The PDK used here is IHP SG13G2 with a modified .lib file: the timing, capacitance and power values were changed, while the .lef, .gds and wire RC files are unchanged. All results below are for the modified .lib, and differ from what the original PDK gives.

<file path="config.mk">
export PLATFORM = ihp-sg13g2
export DESIGN_NAME = gpio_in_conditioner
export DESIGN_NICKNAME = d
export VERILOG_FILES = /design/src/rtl/gpio_pkg.sv /design/src/rtl/debounce_bit.sv /design/src/rtl/gpio_in_conditioner.sv
export SDC_FILE = /design/constraint.sdc
export NUM_CORES = 1
export LEC_CHECK = 0
export BUFFER_PORTS_ARGS = -buffer_cell sg13g2_buf_2
export CAP_MARGIN = 20
export CORE_UTILIZATION = 35
export CTS_CLUSTER_DIAMETER = 150
export DETAILED_ROUTE_END_ITERATION = 7
export LIB_FILES = /design/modified/sg13g2_stdcell_typ_1p20V_25C.lib
export PLACE_DENSITY = 0.52
export SYNTH_ARGS = -nofsm -noshare
export SYNTH_HDL_FRONTEND = slang
export SYNTH_HIERARCHICAL = 1
export SYNTH_SLANG_ARGS = --single-unit
</file>
<file path="constraint.sdc">
create_clock -name clk -period 3 [get_ports clk]
set_clock_uncertainty 0.2 [all_clocks]
set_input_delay 0.6 -clock clk [delete_from_list [all_inputs] [get_ports clk]]
set_output_delay 0.6 -clock clk [all_outputs]
set_load 0.01 [all_outputs]
</file>
<file path="src/rtl/gpio_pkg.sv">
// Shared types and defaults for the GPIO input conditioner.
// Widths here size the per-bit debounce counter and the input bus.
package gpio_pkg;

    typedef enum logic [1:0] {
        EDGE_RISE = 2'd0,
        EDGE_FALL = 2'd1,
        EDGE_BOTH = 2'd2
    } edge_mode_t;

    localparam int GPIO_W         = 32;
    localparam int DIV_DEFAULT    = 50000;
    localparam int STABLE_DEFAULT = 4;
    // STABLE tops out at 15, so the run counter never exceeds 14.
    localparam int CNT_W          = 4;

    function automatic logic edge_match(input edge_mode_t mode,
                                        input logic rise,
                                        input logic fall);
        logic hit;
        hit = 1'b0;
        case (mode)
            EDGE_RISE: hit = rise;
            EDGE_FALL: hit = fall;
            EDGE_BOTH: hit = rise | fall;
            default:   hit = 1'b0;
        endcase
        return hit;
    endfunction

endpackage

</file>
<file path="src/rtl/debounce_bit.sv">
// One-bit debouncer: accepts a new level after STABLE consecutive differing ticks,
// flagging selected edges in a sticky pending bit (set beats clear); no backpressure.
module debounce_bit
    import gpio_pkg::*;
#(
    parameter int         STABLE    = STABLE_DEFAULT,
    parameter edge_mode_t EDGE_MODE = EDGE_RISE
) (
    input  logic clk,
    input  logic rst_n,
    input  logic tick_i,
    input  logic sync_i,
    input  logic clr_i,
    output logic level_o,
    output logic pend_o
);

    localparam logic [CNT_W-1:0] CNT_LAST = CNT_W'(STABLE - 1);

    logic [CNT_W-1:0] cnt_q, cnt_d;
    logic             level_q, level_d;
    logic             pend_q, pend_d;
    logic             rise, fall, set;

    always_comb begin
        cnt_d   = cnt_q;
        level_d = level_q;
        rise    = 1'b0;
        fall    = 1'b0;
        if (tick_i) begin
            if (sync_i == level_q) begin
                cnt_d = '0;
            end else if (cnt_q == CNT_LAST) begin
                level_d = sync_i;
                cnt_d   = '0;
                rise    = sync_i;
                fall    = ~sync_i;
            end else begin
                cnt_d = cnt_q + 1'b1;
            end
        end
        set    = edge_match(EDGE_MODE, rise, fall);
        pend_d = set | (pend_q & ~clr_i);
    end

    always_ff @(posedge clk) begin
        if (!rst_n) begin
            cnt_q   <= '0;
            level_q <= 1'b0;
            pend_q  <= 1'b0;
        end else begin
            cnt_q   <= cnt_d;
            level_q <= level_d;
            pend_q  <= pend_d;
        end
    end

    assign level_o = level_q;
    assign pend_o  = pend_q;

endmodule

</file>
<file path="src/rtl/gpio_in_conditioner.sv">
// Synchronises, debounces and edge-flags 32 GPIO inputs; level latency 2 + STABLE*DIV clk
// worst case, irq is combinational from pending; no backpressure (clears are single-cycle strobes).
module gpio_in_conditioner
    import gpio_pkg::*;
#(
    parameter int         DIV       = DIV_DEFAULT,
    parameter int         STABLE    = STABLE_DEFAULT,
    parameter edge_mode_t EDGE_MODE = EDGE_RISE
) (
    input  logic              clk,
    input  logic              rst_n,
    input  logic [GPIO_W-1:0] raw_in,
    input  logic              clr_valid,
    input  logic [GPIO_W-1:0] clr_mask,
    output logic [GPIO_W-1:0] gpio_in,
    output logic [GPIO_W-1:0] pending,
    output logic              irq
);

    localparam int            PW         = $clog2(DIV);
    localparam logic [PW-1:0] PRESC_LAST = PW'(DIV - 1);

    logic [GPIO_W-1:0] sync1_q, sync2_q;
    logic [PW-1:0]     presc_q, presc_d;
    logic              tick;

    always_comb begin
        tick    = (presc_q == PRESC_LAST);
        presc_d = tick ? '0 : presc_q + 1'b1;
    end

    always_ff @(posedge clk) begin
        if (!rst_n) begin
            sync1_q <= '0;
            sync2_q <= '0;
            presc_q <= '0;
        end else begin
            sync1_q <= raw_in;
            sync2_q <= sync1_q;
            presc_q <= presc_d;
        end
    end

    for (genvar g = 0; g < GPIO_W; g++) begin : g_bit
        debounce_bit #(
            .STABLE    (STABLE),
            .EDGE_MODE (EDGE_MODE)
        ) u_bit (
            .clk     (clk),
            .rst_n   (rst_n),
            .tick_i  (tick),
            .sync_i  (sync2_q[g]),
            .clr_i   (clr_valid & clr_mask[g]),
            .level_o (gpio_in[g]),
            .pend_o  (pending[g])
        );
    end

    assign irq = |pending;

endmodule

</file>
<file path="ihp-sg13g2_excerpts/config.mk">
# Some lines of ihp-sg13g2/config.mk
# A value set with ?= is a default, which the design's own settings replace.
export DONT_USE_CELLS += \
sg13g2_lgcp_1 \
sg13g2_sighold \
sg13g2_slgcp_1 \
sg13g2_dfrbp_2
export IO_PLACER_V ?= Metal2
export IO_PLACER_H ?= Metal3
export CORE_MARGIN ?= 17.5
export PLACE_DENSITY ?= 0.65
export MIN_ROUTING_LAYER    ?= Metal2
export MAX_ROUTING_LAYER    ?= Metal5
</file>
<file path="ihp-sg13g2_excerpts/tech.lef">
# Some lines of ihp-sg13g2/lef/sg13g2_tech.lef
LAYER Metal1
  TYPE ROUTING ;
  DIRECTION HORIZONTAL ;
  PITCH 0.42 ;
  WIDTH 0.16 ;
END Metal1
LAYER Metal2
  TYPE ROUTING ;
  DIRECTION VERTICAL ;
  PITCH 0.48 ;
  WIDTH 0.20 ;
END Metal2
LAYER Metal3
  TYPE ROUTING ;
  DIRECTION HORIZONTAL ;
  PITCH 0.42 ;
  WIDTH 0.20 ;
END Metal3
LAYER Metal4
  TYPE ROUTING ;
  DIRECTION VERTICAL ;
  PITCH 0.48 ;
  WIDTH 0.20 ;
END Metal4
LAYER Metal5
  TYPE ROUTING ;
  DIRECTION HORIZONTAL ;
  PITCH 0.42 ;
  WIDTH 0.20 ;
END Metal5
# Some lines of ihp-sg13g2/lef/sg13g2_stdcell.lef
SITE CoreSite
  CLASS CORE ;
  SIZE 0.48 BY 3.78 ;
END CoreSite
</file>
<file path="ihp-sg13g2_excerpts/setRC.tcl">
# Some lines of ihp-sg13g2/setRC.tcl
# Resistance in kohm and capacitance in pF, per um of wire. Final timing uses extracted values instead.
set_layer_rc -layer Metal2 -resistance 2.53519E-03 -capacitance 1.69121E-04
set_layer_rc -layer Metal3 -resistance 1.54329E-03 -capacitance 1.82832E-04
set_layer_rc -layer Metal4 -resistance 6.31424E-04 -capacitance 1.66454E-04
set_layer_rc -layer Metal5 -resistance 6.84051E-04 -capacitance 8.57431E-05
set_wire_rc -signal -resistance 2.07259E-03 -capacitance 1.73072E-04
set_wire_rc -clock -resistance 2.48603E-03 -capacitance 1.44812E-04
</file>
<file path="ihp-sg13g2_excerpts/modified/cells.lib">
/* modified .lib (not the original values) */
/* An excerpt, not the whole library; the values are the modified ones that the flow read. Cells:
   for some kinds of gate, the type with the most total area after synthesis of the first run. It
   also covers part of the worst setup path after synthesis of the first run. Some of that path's
   arcs have their delay table, with only the index points near the path's slews and loads. Of an
   arc's conditions, only those that set its delay on the path are kept. The other tables are
   samples, cut to their first index points. Everything else is left out. */
/* /design/modified/sg13g2_stdcell_typ_1p20V_25C.lib (modified) */
library (sg13g2_stdcell_typ_1p20V_25C) {
  delay_model : table_lookup;
  capacitive_load_unit (1,pf);
  leakage_power_unit : "1pW";
  time_unit : "1ns";
  voltage_unit : "1V";
  nom_voltage : 1.2;
  power_lut_template (POWER_7x7ds1) {
    variable_1 : input_transition_time;
    variable_2 : total_output_net_capacitance;
  }
  lu_table_template (TIMING_DELAY_7x7ds1) {
    variable_1 : input_net_transition;
    variable_2 : total_output_net_capacitance;
  }
  power_lut_template (passive_POWER_7x1ds1) {
    variable_1 : input_transition_time;
  }
  cell (sg13g2_a21o_1) {
    area : 12.7008;
    cell_leakage_power : 120.305;
    pin (X) {
      direction : "output";
      function : "((A1*A2)+B1)";
      timing () {
        related_pin : "A1";
        timing_sense : positive_unate;
        timing_type : combinational;
        cell_rise (TIMING_DELAY_7x7ds1) {
          index_1 ("0.0186, 0.0966, 0.174");
          index_2 ("0.001, 0.0234, 0.039");
          values ( \
            "0.077538, 0.145402, 0.187654", \
            "0.111977, 0.179961, 0.222193", \
            "0.136384, 0.205446, 0.247711" \
          );
        }
      }
    }
    pin (A1) {
      direction : "input";
      capacitance : 0.00266323;
      rise_capacitance : 0.00265578;
      fall_capacitance : 0.00267069;
    }
    pin (A2) {
      direction : "input";
      capacitance : 0.00275119;
      rise_capacitance : 0.00279436;
      fall_capacitance : 0.00270801;
    }
    pin (B1) {
      direction : "input";
      capacitance : 0.002579;
      rise_capacitance : 0.00264204;
      fall_capacitance : 0.00251596;
    }
  }
  cell (sg13g2_and2_1) {
    area : 9.072;
    cell_leakage_power : 149.995;
    pin (X) {
      direction : "output";
      function : "(A*B)";
      timing () {
        related_pin : "A";
        timing_sense : positive_unate;
        timing_type : combinational;
        cell_rise (TIMING_DELAY_7x7ds1) {
          index_1 ("0.0186, 0.0966");
          index_2 ("0.001, 0.0234, 0.039, 0.0648, 0.108, 0.18, 0.3");
          values ( \
            "0.0716013, 0.145889, 0.193088, 0.270447, 0.399744, 0.615075, 0.973517", \
            "0.106366, 0.181705, 0.228822, 0.306351, 0.435576, 0.651556, 1.00963" \
          );
        }
      }
      internal_power () {
        related_pin : "B";
        rise_power (POWER_7x7ds1) {
          index_1 ("0.0186, 0.0966");
          index_2 ("0.001, 0.0234");
          values ( \
            "0.00921768, 0.00969244", \
            "0.00892687, 0.00935186" \
          );
        }
      }
    }
    pin (A) {
      direction : "input";
      capacitance : 0.00310192;
      rise_capacitance : 0.00310413;
      fall_capacitance : 0.0030997;
    }
    pin (B) {
      direction : "input";
      capacitance : 0.00309407;
      rise_capacitance : 0.00315919;
      fall_capacitance : 0.00302894;
    }
  }
  cell (sg13g2_and4_2) {
    area : 16.3296;
    pin (X) {
      direction : "output";
      function : "(A*B*C*D)";
      timing () {
        related_pin : "D";
        timing_sense : positive_unate;
        timing_type : combinational;
        cell_rise (TIMING_DELAY_7x7ds1) {
          index_1 ("0.0186, 0.0966, 0.174");
          index_2 ("0.001, 0.0468");
          values ( \
            "0.181429, 0.288296", \
            "0.212328, 0.319598", \
            "0.235777, 0.343911" \
          );
        }
      }
    }
    pin (A) {
      direction : "input";
      capacitance : 0.00289588;
      rise_capacitance : 0.00288524;
      fall_capacitance : 0.00290653;
    }
    pin (B) {
      direction : "input";
      capacitance : 0.00304095;
      rise_capacitance : 0.0030887;
      fall_capacitance : 0.00299321;
    }
    pin (C) {
      direction : "input";
      capacitance : 0.00303828;
      rise_capacitance : 0.00309732;
      fall_capacitance : 0.00297923;
    }
    pin (D) {
      direction : "input";
      capacitance : 0.00304646;
      rise_capacitance : 0.00311699;
      fall_capacitance : 0.00297593;
    }
  }
  cell (sg13g2_buf_1) {
    area : 7.2576;
    cell_leakage_power : 140.103;
    pin (X) {
      direction : "output";
      function : "A";
      timing () {
        related_pin : "A";
        timing_sense : positive_unate;
        timing_type : combinational;
        cell_rise (TIMING_DELAY_7x7ds1) {
          index_1 ("0.0186, 0.0966");
          index_2 ("0.001, 0.0234");
          values ( \
            "0.0347906, 0.0807205", \
            "0.058082, 0.10446" \
          );
        }
      }
    }
    pin (A) {
      direction : "input";
      capacitance : 0.00282924;
      rise_capacitance : 0.00286591;
      fall_capacitance : 0.00279256;
    }
  }
  cell (sg13g2_dfrbpq_1) {
    area : 48.9888;
    cell_leakage_power : 730.038;
    pin (Q) {
      direction : "output";
      function : "IQ";
      timing () {
        related_pin : "CLK";
        timing_sense : non_unate;
        timing_type : rising_edge;
        cell_rise (TIMING_DELAY_7x7ds1) {
          index_1 ("0.0186, 0.0966");
          index_2 ("0.001, 0.0234");
          values ( \
            "0.137555, 0.194969", \
            "0.170617, 0.228538" \
          );
        }
      }
    }
    pin (CLK) {
      direction : "input";
      capacitance : 0.00290816;
      rise_capacitance : 0.00311782;
      fall_capacitance : 0.00266357;
      internal_power () {
        rise_power (passive_POWER_7x1ds1) {
          index_1 ("0.0186, 0.0966");
          values ( \
            "0.0101631, 0.00980766" \
          );
        }
      }
    }
    pin (D) {
      direction : "input";
      capacitance : 0.0014906;
      rise_capacitance : 0.00148001;
      fall_capacitance : 0.00150121;
    }
    pin (RESET_B) {
      direction : "input";
      capacitance : 0.00534099;
      rise_capacitance : 0.00535142;
      fall_capacitance : 0.0053323;
    }
    ff (IQ,IQN) {
      clear : "RESET_B'";
      clocked_on : "CLK";
      next_state : "D";
    }
  }
  cell (sg13g2_inv_1) {
    area : 5.4432;
    cell_leakage_power : 74.9738;
    pin (Y) {
      direction : "output";
      function : "!(A)";
      timing () {
        related_pin : "A";
        timing_sense : negative_unate;
        timing_type : combinational;
        cell_rise (TIMING_DELAY_7x7ds1) {
          index_1 ("0.0186, 0.0966, 0.174");
          index_2 ("0.001, 0.0234, 0.039");
          values ( \
            "0.0125445, 0.0517871, 0.0781636", \
            "0.0242984, 0.0777012, 0.105129", \
            "0.0301702, 0.0982283, 0.128855" \
          );
        }
      }
    }
    pin (A) {
      direction : "input";
      capacitance : 0.00358431;
      rise_capacitance : 0.003649;
      fall_capacitance : 0.00351964;
    }
  }
  cell (sg13g2_mux2_1) {
    area : 18.144;
    cell_leakage_power : 261.119;
    pin (X) {
      direction : "output";
      function : "(!S*A0)+(S*A1)";
      timing () {
        related_pin : "S";
        timing_sense : negative_unate;
        timing_type : combinational;
        when : "(A0 * !A1)";
        cell_fall (TIMING_DELAY_7x7ds1) {
          index_1 ("0.0186, 0.0966");
          index_2 ("0.001, 0.0234");
          values ( \
            "0.153854, 0.227199", \
            "0.190911, 0.264177" \
          );
        }
      }
      internal_power () {
        related_pin : "S";
        rise_power (POWER_7x7ds1) {
          index_1 ("0.0186, 0.0966");
          index_2 ("0.001, 0.0234");
          values ( \
            "0.00862293, 0.0089845", \
            "0.00853616, 0.00887939" \
          );
        }
      }
    }
    pin (A0) {
      direction : "input";
      capacitance : 0.00339227;
      rise_capacitance : 0.00344407;
      fall_capacitance : 0.00334046;
    }
    pin (A1) {
      direction : "input";
      capacitance : 0.00351922;
      rise_capacitance : 0.00357082;
      fall_capacitance : 0.00346763;
    }
    pin (S) {
      direction : "input";
      capacitance : 0.00616138;
      rise_capacitance : 0.00621784;
      fall_capacitance : 0.00610492;
    }
  }
  cell (sg13g2_nand2b_1) {
    area : 9.072;
    cell_leakage_power : 124.759;
    pin (Y) {
      direction : "output";
      function : "!(!A_N*B)";
    }
    pin (A_N) {
      direction : "input";
      capacitance : 0.00206281;
      rise_capacitance : 0.00209033;
      fall_capacitance : 0.00203528;
    }
    pin (B) {
      direction : "input";
      capacitance : 0.00278334;
      rise_capacitance : 0.00289221;
      fall_capacitance : 0.00267448;
    }
  }
  cell (sg13g2_nand3_1) {
    area : 9.072;
    pin (Y) {
      direction : "output";
      function : "!(A*B*C)";
      timing () {
        related_pin : "B";
        timing_sense : negative_unate;
        timing_type : combinational;
        cell_fall (TIMING_DELAY_7x7ds1) {
          index_1 ("1.263, 2.5074");
          index_2 ("0.001, 0.0234, 0.039");
          values ( \
            "0.168156, 0.446904, 0.574117", \
            "0.227966, 0.603231, 0.774598" \
          );
        }
      }
    }
    pin (A) {
      direction : "input";
      capacitance : 0.00264939;
      rise_capacitance : 0.00268248;
      fall_capacitance : 0.0026163;
    }
    pin (B) {
      direction : "input";
      capacitance : 0.00276873;
      rise_capacitance : 0.00286572;
      fall_capacitance : 0.00267174;
    }
    pin (C) {
      direction : "input";
      capacitance : 0.00274084;
      rise_capacitance : 0.00285223;
      fall_capacitance : 0.00262944;
    }
  }
  cell (sg13g2_nor2_1) {
    area : 7.2576;
    cell_leakage_power : 82.9235;
    pin (Y) {
      direction : "output";
      function : "!(A+B)";
    }
    pin (A) {
      direction : "input";
      capacitance : 0.00261498;
      rise_capacitance : 0.00259047;
      fall_capacitance : 0.00263949;
    }
    pin (B) {
      direction : "input";
      capacitance : 0.00251039;
      rise_capacitance : 0.00257378;
      fall_capacitance : 0.00244699;
    }
  }
  cell (sg13g2_nor3_2) {
    area : 16.3296;
    pin (Y) {
      direction : "output";
      function : "!(A+B+C)";
      timing () {
        related_pin : "C";
        timing_sense : negative_unate;
        timing_type : combinational;
        cell_rise (TIMING_DELAY_7x7ds1) {
          index_1 ("0.174, 0.3294");
          index_2 ("0.001, 0.0468");
          values ( \
            "0.0611675, 0.228817", \
            "0.0754732, 0.27215" \
          );
        }
      }
    }
    pin (A) {
      direction : "input";
      capacitance : 0.00495333;
      rise_capacitance : 0.00489676;
      fall_capacitance : 0.0050099;
    }
    pin (B) {
      direction : "input";
      capacitance : 0.00494655;
      rise_capacitance : 0.00494513;
      fall_capacitance : 0.00494796;
    }
    pin (C) {
      direction : "input";
      capacitance : 0.00479179;
      rise_capacitance : 0.00493911;
      fall_capacitance : 0.00464446;
    }
  }
  cell (sg13g2_or4_2) {
    area : 16.3296;
    cell_leakage_power : 205.803;
    pin (X) {
      direction : "output";
      function : "(A+B+C+D)";
      timing () {
        related_pin : "A";
        timing_sense : positive_unate;
        timing_type : combinational;
        cell_rise (TIMING_DELAY_7x7ds1) {
          index_1 ("0.0186, 0.0966, 0.174");
          index_2 ("0.001, 0.0468");
          values ( \
            "0.0567319, 0.111936", \
            "0.0898623, 0.145249", \
            "0.11398, 0.170681" \
          );
        }
      }
    }
    pin (A) {
      direction : "input";
      capacitance : 0.00274767;
      rise_capacitance : 0.0027591;
      fall_capacitance : 0.00273624;
    }
    pin (B) {
      direction : "input";
      capacitance : 0.00266979;
      rise_capacitance : 0.00270415;
      fall_capacitance : 0.00263543;
    }
    pin (C) {
      direction : "input";
      capacitance : 0.00263595;
      rise_capacitance : 0.00268808;
      fall_capacitance : 0.00258381;
    }
    pin (D) {
      direction : "input";
      capacitance : 0.00254452;
      rise_capacitance : 0.00265701;
      fall_capacitance : 0.00243205;
    }
  }
  cell (sg13g2_tiehi) {
    area : 7.2576;
    cell_leakage_power : 41.8076;
    pin (L_HI) {
      direction : "output";
      function : "1";
    }
  }
  cell (sg13g2_xnor2_1) {
    area : 14.5152;
    cell_leakage_power : 146.075;
    pin (Y) {
      direction : "output";
      function : "!(A^B)";
      timing () {
        related_pin : "A";
        timing_sense : non_unate;
        timing_type : combinational;
        cell_rise (TIMING_DELAY_7x7ds1) {
          index_1 ("0.0186, 0.0966");
          index_2 ("0.001, 0.0234");
          values ( \
            "0.0543961, 0.186415", \
            "0.0819378, 0.218583" \
          );
        }
      }
    }
    pin (A) {
      direction : "input";
      capacitance : 0.00460987;
      rise_capacitance : 0.00463708;
      fall_capacitance : 0.00458265;
    }
    pin (B) {
      direction : "input";
      capacitance : 0.00417241;
      rise_capacitance : 0.00418988;
      fall_capacitance : 0.00415495;
    }
  }
}
</file>
The following results are with the modified .lib, not the original.
* Cells and area after synthesis of the first run, for the excerpt's cell types
** Cells by type
- dfrbpq_1 :: count 272, area of all instances 13325.0 um^2
- and2_1 :: count 165, area of all instances 1496.9 um^2
- mux2_1 :: count 64, area of all instances 1161.2 um^2
- xnor2_1 :: count 76, area of all instances 1103.2 um^2
- nor2_1 :: count 110, area of all instances 798.3 um^2
- nand2b_1 :: count 65, area of all instances 589.7 um^2
- nor3_2 :: count 32, area of all instances 522.5 um^2
- or4_2 :: count 32, area of all instances 522.5 um^2
- a21o_1 :: count 32, area of all instances 406.4 um^2
- nand3_1 :: count 36, area of all instances 326.6 um^2
- tiehi :: count 33, area of all instances 239.5 um^2
- inv_1 :: count 34, area of all instances 185.1 um^2
- buf_1 :: count 11, area of all instances 79.8 um^2
- and4_2 :: count 1, area of all instances 16.3 um^2
- other types (10) :: count 261, area of all instances 2785.1 um^2
- total :: count 1224, area of all instances 23558.2 um^2

* Cell delays on the worst setup path before layout of the first run
Ideal clock, no wire load.
** Start of the path
- Kind :: flip-flop to flip-flop
- Launch clock arrival :: 0.0000 ns
** Arc by arc
- dfrbpq_1 :: arc CLK to Q, edges rise to rise, input slew 0.0000 ns, load 0.0160 pF, arc delay 0.1680 ns, output arrival 0.1680 ns
- and4_2 :: arc D to X, edges rise to rise, input slew 0.0656 ns, load 0.0130 pF, arc delay 0.2282 ns, output arrival 0.3961 ns
- and2_1 :: arc A to X, edges rise to rise, input slew 0.0667 ns, load 0.0059 pF, arc delay 0.1095 ns, output arrival 0.5056 ns
- and2_1 :: arc A to X, edges rise to rise, input slew 0.0422 ns, load 0.5027 pF, arc delay 1.5898 ns, output arrival 2.0954 ns
- nand3_1 :: arc B to Y, edges rise to fall, input slew 2.1932 ns, load 0.0132 pF, arc delay 0.4037 ns, output arrival 2.4991 ns
- nor3_2 :: arc C to Y, edges fall to rise, input slew 0.3280 ns, load 0.0062 pF, arc delay 0.0977 ns, output arrival 2.5968 ns
- mux2_1 :: arc S to X, edges rise to fall, input slew 0.0867 ns, load 0.0015 pF, arc delay 0.1878 ns, output arrival 2.7846 ns
** End of the path
- Arrival :: 2.7846 ns
- Data required time :: 2.6918 ns
- Slack :: -0.0929 ns

The following results are with the modified .lib, not the original.
==> results by group, run 1 <==
STA
  • Setup_tns: 0 ns
  • Peak Freq: between 500 and 600 MHz
  • Tcrit/Tclk final: 0.636
  • Final Hold Violating Endpoints: 0
  • Clock period minus worst slack: approximately 1.9 ns
  • Slew Limit Fails: 0
  • Worst-margin pin slew: 0.335 ns
  • Setup violators final: 0
  • Unrepaired setup endpoints after global routing: no
  • Post-route setup slack: around 1.1 ns
  • Max-fanout violation count: 0
  • Worst slew margin: 0.866

CTS
  • Post-cts gate resize count: 0
  • CTS tree: built
  • Clock buffer depth: 3
  • CTS Hold Bufs: 0
  • CTS Sinks: 272
  • CTS root buf: buf_8
  • Cts bufs inserted: 43
  • Worst-Skew Late Latency: about 0.21 ns
  • Postcts setup bufs: 0
  • Max H-tree Level: 3
  • CTS clk-pin slew, worst paths: about 0.020 ns

Cells and area
  • Most frequent cells in the layout: dfrbpq_1, tiehi, and2_1, buf_2, nor2_1
  • # fillers: approximately 4000
  • Share of cells above drive strength 1: 0.147
  • Ant. Diodes: 0
  • Area delta synth->final: 22.4%
  • Core Util, Final: 0.434
  • Total Nets Final: between 1500 and 2000

Detailed routing
  • DR iter-0 viols: about 240
  • Drt drc: 0
  • Detail Route Antenna Nets: 0
  • WL/cell: 22.0 microns
  • Routed vias/inst: approximately 5.0
  • Detailed Routing Iterations Pass 1: 4
  • DRT Wirelength: between 30000 and 40000 microns
  • Via Count: about 8500

Die
  • Well Taps: 0
  • Area of the die: slightly below 0.09 sq mm
  • Rows: 68
  • Chip width: just under 300 microns
  • IO Pins: approximately 130
  • Initial core utilization: 0.354
  • Die height: 294 microns
  • Core area: around 0.067 sq mm

Critical path
  • CP Class: flop to flop
  • Worst Path Arrival: around 1.8 ns
  • Crit end category: flop
  • CP startpoint: presc_q[1]
  • Worst flop-to-flop path endpoint: g_bit[4].u_bit/level_o
  • CP peak stage delay: between 0.2 and 0.3 ns
  • Max FO, Critical Path: 8
  • CP endpoint: g_bit[4].u_bit/level_o
  • CP most frequent cell: buf_1
  • Flop-to-flop setup slack: around 1.1 ns
  • Setup crit start kind: flop
  • Slowest stage cell, crit path: and4_2
  • Sequence of cells on the critical path: and4_2, and2_1, and2_2, buf_1, buf_1, buf_1, nand3_1, nor3_2, mux2_1
  • RR Startpoint: presc_q[1]
  • Critical Path RT: ~2.9 ns
  • FF-to-FF path depth: 9

Yosys
  • Leading area contributor after synthesis: dfrbpq_1
  • Post-synth top area share: 0.566
  • Yosys warning total: 35
  • XOR/XNOR Fraction of Synth Area: 0.0881
  • Multiplexer area fraction after synthesis: 0.0493
  • Mapped Cells: 1224
  • Simple-Gate Fraction of Synth Area: 0.244
  • Area of the mapped netlist: around 0.024 sq mm
  • Syn Area/Cell: around 19 sq um
  • Post-synthesis sequential area ratio: 0.566
  • Dominant cells by area after synthesis: dfrbpq_1, and2_1, mux2_1
  • Largest family of logic cells by synthesized area: simple AND/OR/NAND/NOR gates
  • Synth Register Bits: between 200 and 300
  • Compound-Gate Fraction of Synth Area: 0.0302
  • Cell variety after synth: 24

Flow run
  • Count of max-cap constraint violations: 0

Power and ir drop
  • Power Density: 313 mW/mm^2
  • Peak supply drop: ~7.2 mV
  • Pleak: 1960 nW

Placement
  • Worst slack, placed: ~1.1 ns
  • DPL Wire Length: 28700 microns
  • Final Wtd Congestion: between 0.5 and 0.6
  • I/O Buffers: approximately 130

Global route
  • Largest net degree at the start of global routing: 9
  • GRT Residual Overflow: 0
  • Number of global-route vias before repair: ~9200
  • First-pass GRT wire length: just under 60000 microns
  • Antenna violations before repair: 0
  • GRT Resource Usage Total: 0.0565

Worst hold path
  • Hold/Removal Path Class: flop to flop

Outcome
  • Outcome: completed
-- layer usage --
| layer | vias up | global-route usage | routed length (microns) |
|---|---|---|---|
| Metal1 | 4953 | - | - |
| Metal4 | 0 | 0 | 164 |
| Metal3 | 29 | 0.0987 | 17600 |
| Metal2 | 3541 | 0.130 | 19300 |
| Metal5 | - | 0 | 0 |
-- cells in the mapped netlist --
cell type,instances
nand3_1,36
and2_1,165
nor2b_1,65
nor2_1,110
mux2_1,64
buf_1,11
nand4_1,40
dfrbpq_1,272
nor3_2,32
nor3_1,2
nand2b_1,65
tiehi,33
a21oi_1,32
buf_8,1
or4_2,32
or2_1,1
nor4_1,15
a21o_1,32
a21o_2,1
xnor2_1,76
and4_2,1
inv_1,34
xor2_1,67
nand2_1,37
-- cell type report --
class / instances / area, sq um / share of cell area
timing repair buffer: 191 / 1630 / 0.0564
inverter: 34 / 185 / 0.00642
tie: 272 / 1970 / 0.0684
clock buffer: 49 / 2030 / 0.0703
multi-input combinational: 873 / 9710 / 0.337
sequential: 272 / 13300 / 0.462
-- critical path: cells and delay by family (launching register included) --
kind | cells | cell delay, ns
buf+inv | 3 | 0.45
flops | 1 | 0.19
mux | 1 | 0.18
simple gates | 5 | 0.77
-- state kept, by name, summed over array words and instances (netlist names) --
| name | count |
|---|---|
| sync1_q | 32 |
| presc_q | 16 |
| g_bit.u_bit/cnt_q | 128 |
| g_bit.u_bit/pend_o | 32 |
| sync2_q | 32 |
| g_bit.u_bit/level_o | 32 |
-- worst min path at each step --
stage	from	end	slack (ns)	depth (start not counted)
2_1_floorplan	sync1_q[0]	sync2_q[0]	0.03	1
3_3_place_gp	sync1_q[2]	sync2_q[2]	0.03	1
3_5_place_dp	sync1_q[22]	sync2_q[22]	0.04	1
4_1_cts	sync1_q[18]	sync2_q[18]	0.04	1
5_1_grt	sync1_q[18]	sync2_q[18]	0.05	1
6_report	sync1_q[15]	sync2_q[15]	0.04	1
-- logic make-up (layout without fill, tap and decap cells) --
kind of cell | after synthesis | count (layout)
simple gates | 601 | 601
buf+inv | 46 | 274
mux | 64 | 64
other cells | 33 | 272
flops | 272 | 272
xor+xnor | 143 | 143
compound gates | 65 | 65
-- metrics by stage --
step           instance area (sq um)  total power, mW  hold WS (ns)  cells
3_3_place_gp                   26800             4.82        0.0339   1642
5_1_grt                        28800             9.28        0.0458   1691
4_1_cts                        28800             9.11        0.0359   1691
2_1_floorplan                  25300             4.74        0.0330   1463
3_5_place_dp                   26800             4.82        0.0370   1642
6_report                       28800             9.03        0.0378   1691
-- where the power goes --
part           switching (mW)  internal [mW]
registers              0.0142           4.57
logic                   0.111         0.0999
clock network            1.19           3.04
Note: power is estimated with default switching activity, not from simulation.
==> run 2, diff against run 1 <==
- ABC_AREA: not set -> 1
- clock period: 3 -> 1.7 ns (I/O delays scaled with it)
The following results are with the modified .lib, not the original.
==> run 2 against run 1 <==
Against the previous run: sequential power increased by 77%; total power increased by 77%; non-clock buffer count increased by 26; critical endpoint is now irq; largest power group unchanged.
==> results by group, run 2 <==
Yosys
  • Leading area contributor after synthesis: dfrbpq_1
  • Mapped Cells: approximately 1500
  • Yosys warning total: 35
  • Commonest register cell after synthesis: dfrbpq_1
  • Post-synthesis sequential area ratio: 0.558
  • Syn Area/Cell: 15.7 sq um
  • Dominant cells by area after synthesis: dfrbpq_1, nor3_1, nor2_1
  • Synth Register Bits: approximately 270
  • Post-synth top cells: nor2_1, dfrbpq_1, nor3_1, nor2b_1, inv_1
  • Cell variety after synth: 20
  • Area of the mapped netlist: 0.0239 sq mm
  • Post-synth top area share: 0.558
  • Most frequent cell after synthesis: nor2_1

Critical path
  • Max FO, Critical Path: 3
  • Worst Path Arrival: about 0.97 ns
  • CP startpoint: g_bit[30].u_bit/pend_o
  • Crit end category: output pin
  • Flop-to-flop setup slack: 0.30 ns
  • CP Class: flop to output pin
  • Setup crit start kind: flop
  • Critical Path RT: between 1 and 1.5 ns
  • CP endpoint: irq
  • RR Startpoint: presc_q[14]
  • FF-to-FF path depth: 10
  • Worst flop-to-flop path endpoint: g_bit[18].u_bit/cnt_q[3]

Global route
  • GRT Residual Overflow: 0
  • GRT Resource Usage Total: 0.0596
  • Antenna violations before repair: 0
  • Number of global-route vias before repair: around 10000
  • Largest net degree at the start of global routing: 9
  • First-pass GRT wire length: around 64000 microns

Outcome
  • Outcome: completed

Placement
  • I/O Buffers: ~130
  • Final Wtd Congestion: between 0.5 and 0.6
  • DPL Wire Length: between 30000 and 40000 microns

STA
  • Worst-margin pin slew: roughly 0.27 ns
  • Worst slew margin: 0.891
  • Setup violators final: 0
  • Slew Limit Fails: 0
  • Max-fanout violation count: 0
  • Unrepaired setup endpoints after global routing: no
  • Hold_ws: just over 0.009 ns
  • Peak Freq: roughly 660 MHz
  • Clock period minus worst slack: between 1.5 and 2 ns
  • Tcrit/Tclk final: 0.891
  • Final Hold Violating Endpoints: 0

Die
  • Initial core utilization: 0.356
  • Die height: 296 microns
  • Area of the die: 0.0877 sq mm
  • Well Taps: 0
  • Chip width: 296 microns
  • Rows: 68
  • Core area: 0.0670 sq mm
  • IO Pins: approximately 130

CTS
  • CTS Sinks: approximately 270
  • Max H-tree Level: 3
  • Cts bufs inserted: 43
  • Post-cts gate resize count: 0
  • CTS tree: built
  • Clock buffer depth: 3
  • CTS root buf: buf_8
  • CTS clk-pin slew, worst paths: about 0.020 ns
  • Postcts setup bufs: 0
  • CTS Hold Bufs: 8
  • Worst-Skew Late Latency: roughly 0.22 ns

Cells and area
  • Area delta synth->final: 23.7%
  • Largest register by flop count: g_bit.u_bit/cnt_q
  • Commonest non-fill, non-tap cell in the layout: nor2_1
  • Multi-input logic area: around 0.009 sq mm
  • Reg area: around 0.013 sq mm
  • Core Util, Final: 0.441
  • Max reg flops: approximately 130
  • Share of cells above drive strength 1: 0.160
  • Ant. Diodes: 0
  • Most frequent cells in the layout: nor2_1, dfrbpq_1, tiehi, nor3_1, nor2b_1
  • # fillers: between 4000 and 5000
  • Total Nets Final: between 2000 and 2500

Detailed routing
  • Detailed Routing Iterations Pass 1: 5
  • WL/cell: between 20 and 25 microns
  • DR top layer: Metal4
  • Detail Route Antenna Nets: 0
  • DR iter-0 viols: 434
  • Metal2 wire length: between 20000 and 25000 microns
  • Drt drc: 0
  • Metal4 WL: around 430 microns
  • Via Count: 10000
  • DRT Wirelength: around 40000 microns
  • Metal3 Wirelength: about 18000 microns
  • Routed vias/inst: 4.99

Power and ir drop
  • Pleak: roughly 2000 nW
  • Peak supply drop: about 27 mV
  • Power Density: 541 mW/mm^2

Worst hold path
  • Hold/Removal Path Class: flop to flop
  • Worst Min Path Start: sync1_q[31]

Flow run
  • Count of max-cap constraint violations: 0
## run 2: cell types whose count changed after synthesis, moves of 33 or more
cell / before / now
mux2_1: 64 / 0
xnor2_1: 76 / 32
nor3_1: 2 / 226
inv_2: 0 / 33
xor2_1: 67 / 0
nor2_1: 110 / 275
o21ai_1: 0 / 111
inv_1: 34 / 146
and2_1: 165 / 0
nor2b_1: 65 / 162
nand4_1: 40 / 3
nand2_2: 0 / 66
nand2b_1: 65 / 32
## run 2: kinds of logic (layout without fill, tap and decap cells)
group | Yosys count | in the layout | synth area share
buffers and inverters | 190 | 445 | 0.0467
and+or+nand+nor | 881 | 881 | 0.323
other | 33 | 272 | 0.0100
xor gates and xnor gates | 32 | 32 | 0.0195
DFF | 272 | 272 | 0.558
AOI/OAI and AO/OA | 111 | 111 | 0.0422
## run 2: where the power goes
group / switching [mW] / total (mW) / internal [mW]
Combinational: 0.188 / 0.402 / 0.213
Sequential: 0.0218 / 8.09 / 8.06
Clock: 2.13 / 7.50 / 5.37
Total: 2.34 / 16.0 / 13.6
## run 2: per-layer routing
layer,track usage,up-vias
Metal3,0.0972,96
Metal4,0,0
Metal5,0,-
Metal2,0.146,4175
Metal1,-,5766
## run 2: how the worst min path moves through the flow
stage	to	slack, ns	depth (start not counted)
after floorplan	sync2_q[0]	0.005	1
after global placement	sync2_q[4]	0.006	1
after detailed placement	sync2_q[16]	0.007	1
after CTS	sync1_q[28]	0.00008	2
after global routing	sync1_q[23]	0.00002	2
final	sync2_q[31]	0.009	1
## run 2: cell type report
| class | instances | share of cell area |
|---|---|---|
| inverter | 179 | 0.0350 |
| tie | 272 | 0.0669 |
| clock buffer | 49 | 0.0686 |
| timing repair buffer | 217 | 0.0665 |
| multi-input combinational | 1024 | 0.312 |
| sequential | 272 | 0.451 |
## run 2: metrics by stage
step	setup TNS (ns)	power, mW	area [sq um]	instances	worst slack (ns)
3_3_place_gp	0	8.50	27300	1949	0.301
6_report	0	16.0	29500	2013	0.185
5_1_grt	0	16.4	29500	2013	0.0152
4_1_cts	0	16.1	29400	2006	0.0720
2_1_floorplan	-276.44	8.35	25600	1758	-1.47
3_5_place_dp	0	8.50	27300	1949	0.264
## run 2: critical path, stage by stage (launching register included)
cell	delay (ns)
dfrbpq_1	0.18
nor4_1	0.25
nand4_1	0.14
or2_1	0.13
buf_2	0.07
==> run 3, diff against run 2 <==
- CORE_UTILIZATION: 35 -> 50
- PLACE_DENSITY: 0.52 -> 0.71
The following results are with the modified .lib, not the original.
==> run 3 against run 2 <==
Against the previous run: non-clock buffer count is 17 lower; routed wire length fell by 4.5%; first-iteration DRC count increased by 4.4%; clock power is 0.9% lower; sequential share of layout area up 0.40 points; critical path type unchanged; highest routed layer unchanged.
==> results by group, run 3 (synthesized netlist as in run 2, its figures left out) <==
Outcome
  • Outcome: completed

Cells and area
  • Commonest non-fill, non-tap cell in the layout: nor2_1
  • # fillers: 2414
  • Area delta synth->final: 22.6%
  • Total Nets Final: just over 2000
  • Max reg flops: 128
  • Largest register by flop count: g_bit.u_bit/cnt_q
  • Most frequent cells in the layout: nor2_1, dfrbpq_1, tiehi, nor3_1, nor2b_1
  • Ant. Diodes: 0
  • Share of cells above drive strength 1: 0.160

Die
  • IO Pins: roughly 130
  • Chip width: about 250 microns
  • Core area: around 0.047 sq mm
  • Rows: 57
  • Well Taps: 0
  • Initial core utilization: 0.508
  • Die height: about 250 microns
  • Area of the die: 0.0642 sq mm

Global route
  • Largest net degree at the start of global routing: 9
  • Number of global-route vias before repair: between 10000 and 15000
  • GRT Residual Overflow: 0
  • Antenna violations before repair: 0
  • First-pass GRT wire length: roughly 63000 microns
  • GRT Resource Usage Total: 0.0793

Critical path
  • CP peak stage delay: ~0.35 ns
  • CP startpoint: g_bit[0].u_bit/pend_o
  • Sequence of cells on the critical path: nor4_1, nand4_1, or2_1, buf_2
  • Max FO, Critical Path: 3
  • Worst flop-to-flop path endpoint: g_bit[18].u_bit/pend_o
  • Flop-to-flop setup slack: around 0.27 ns
  • Setup crit start kind: flop
  • Crit end category: output pin
  • Slowest stage cell, crit path: nor4_1
  • FF-to-FF path depth: 9
  • CP Class: flop to output pin
  • CP endpoint: irq
  • Critical Path RT: between 1 and 1.5 ns
  • Worst Path Arrival: roughly 1.1 ns
  • RR Startpoint: presc_q[14]

Placement
  • Worst slack, placed: between 0.2 and 0.25 ns
  • DPL Wire Length: about 30000 microns
  • I/O Buffers: between 100 and 150
  • Final Wtd Congestion: approximately 0.51

CTS
  • Max H-tree Level: 3
  • Worst-Skew Late Latency: 0.22 ns
  • CTS tree: built
  • CTS Sinks: approximately 270
  • CTS root buf: buf_8
  • Cts bufs inserted: 43
  • Postcts setup bufs: 0
  • CTS clk-pin slew, worst paths: approximately 0.020 ns
  • Clock buffer depth: 3
  • CTS Hold Bufs: 0

Flow run
  • Count of max-cap constraint violations: 0

STA
  • Post-route setup slack: roughly 0.11 ns
  • Max-fanout violation count: 0
  • Setup_tns: 0 ns
  • Setup violators final: 0
  • Clock period minus worst slack: roughly 1.6 ns
  • Unrepaired setup endpoints after global routing: no
  • Slew Limit Fails: 0
  • Worst-margin pin slew: between 0.4 and 0.5 ns
  • Hold_ws: 0.0107 ns
  • Final Hold Violating Endpoints: 0
  • Peak Freq: about 630 MHz
  • Tcrit/Tclk final: 0.933
  • Worst slew margin: 0.835

Detailed routing
  • WL/cell: 19.3 microns
  • Detail Route Antenna Nets: 0
  • DR iter-0 viols: between 400 and 500
  • Routed vias/inst: between 5 and 6
  • Via Count: 10100
  • Drt drc: 0
  • Detailed Routing Iterations Pass 1: 5
  • DRT Wirelength: slightly below 40000 microns

Power and ir drop
  • Peak supply drop: approximately 14 mV
  • Power Density: 543 mW/mm^2
  • Pleak: 1080 nW

Worst hold path
  • Hold/Removal Path Class: flop to flop
## run 3: cell count changes in the layout (fill, tap and decap cells not counted)
cell,change
buf_4,-1
nor4_1,-1
nor4_2,+1
dlygate4sd3_1,-15
buf_1,+1
buf_2,-2
## run 3: worst max-delay path, delay by kind of cell, from the launching register on
kind | cells | cell delay (ns)
simple gates | 3 | 0.60
flops | 1 | 0.16
buf+inv | 1 | 0.06
## run 3: how the worst min path moves through the flow
| stage | cells after the start | start | endpoint |
|---|---|---|---|
| final | 1 | sync1_q[0] | sync2_q[0] |
| after global routing | 2 | raw_in[12] | sync1_q[12] |
| after CTS | 1 | sync1_q[9] | sync2_q[9] |
| after detailed placement | 1 | sync1_q[0] | sync2_q[0] |
| after global placement | 1 | sync1_q[0] | sync2_q[0] |
| after floorplan | 1 | sync1_q[0] | sync2_q[0] |
## run 3: final cells by class
cell class / instances / area [sq um] / area share
clock buffers: 49 / 2030 / 0.0692
inverters: 179 / 1030 / 0.0353
multi-input cells: 1024 / 9220 / 0.315
flip-flops and latches: 272 / 13300 / 0.455
tie cells: 272 / 1970 / 0.0674
repair buffers: 200 / 1690 / 0.0578
## run 3: routing by layer
metal,wire length (microns),GRT usage,part of all wire,vias up
Metal3,15700,0.118,0.41,96
Metal2,22400,0.209,0.58,4285
Metal5,0,0,0,-
Metal4,390,0,0.010,0
Metal1,-,-,-,5749
## run 3: through the flow
step	total power, mW	instances	utilization	cell area [sq um]
finish	15.9	1996	0.623	29300
global route	16.3	1996	0.623	29300
CTS	16.0	1996	0.623	29300
detailed placement	8.50	1947	0.580	27200
global placement	8.49	1947	0.580	27200
floorplan	8.35	1758	-	25600
## run 3: what timing repair did
item,CTS,global route
resized for setup,1,0
hold endpoints to repair,0,0
setup endpoints to repair,1,0
## run 3: report_power, final
group / switching (mW) / total [mW] / internal, mW
registers: 0.0231 / 8.09 / 8.06
logic: 0.185 / 0.373 / 0.188
clock network: 2.06 / 7.43 / 5.37
total: 2.26 / 15.9 / 13.6
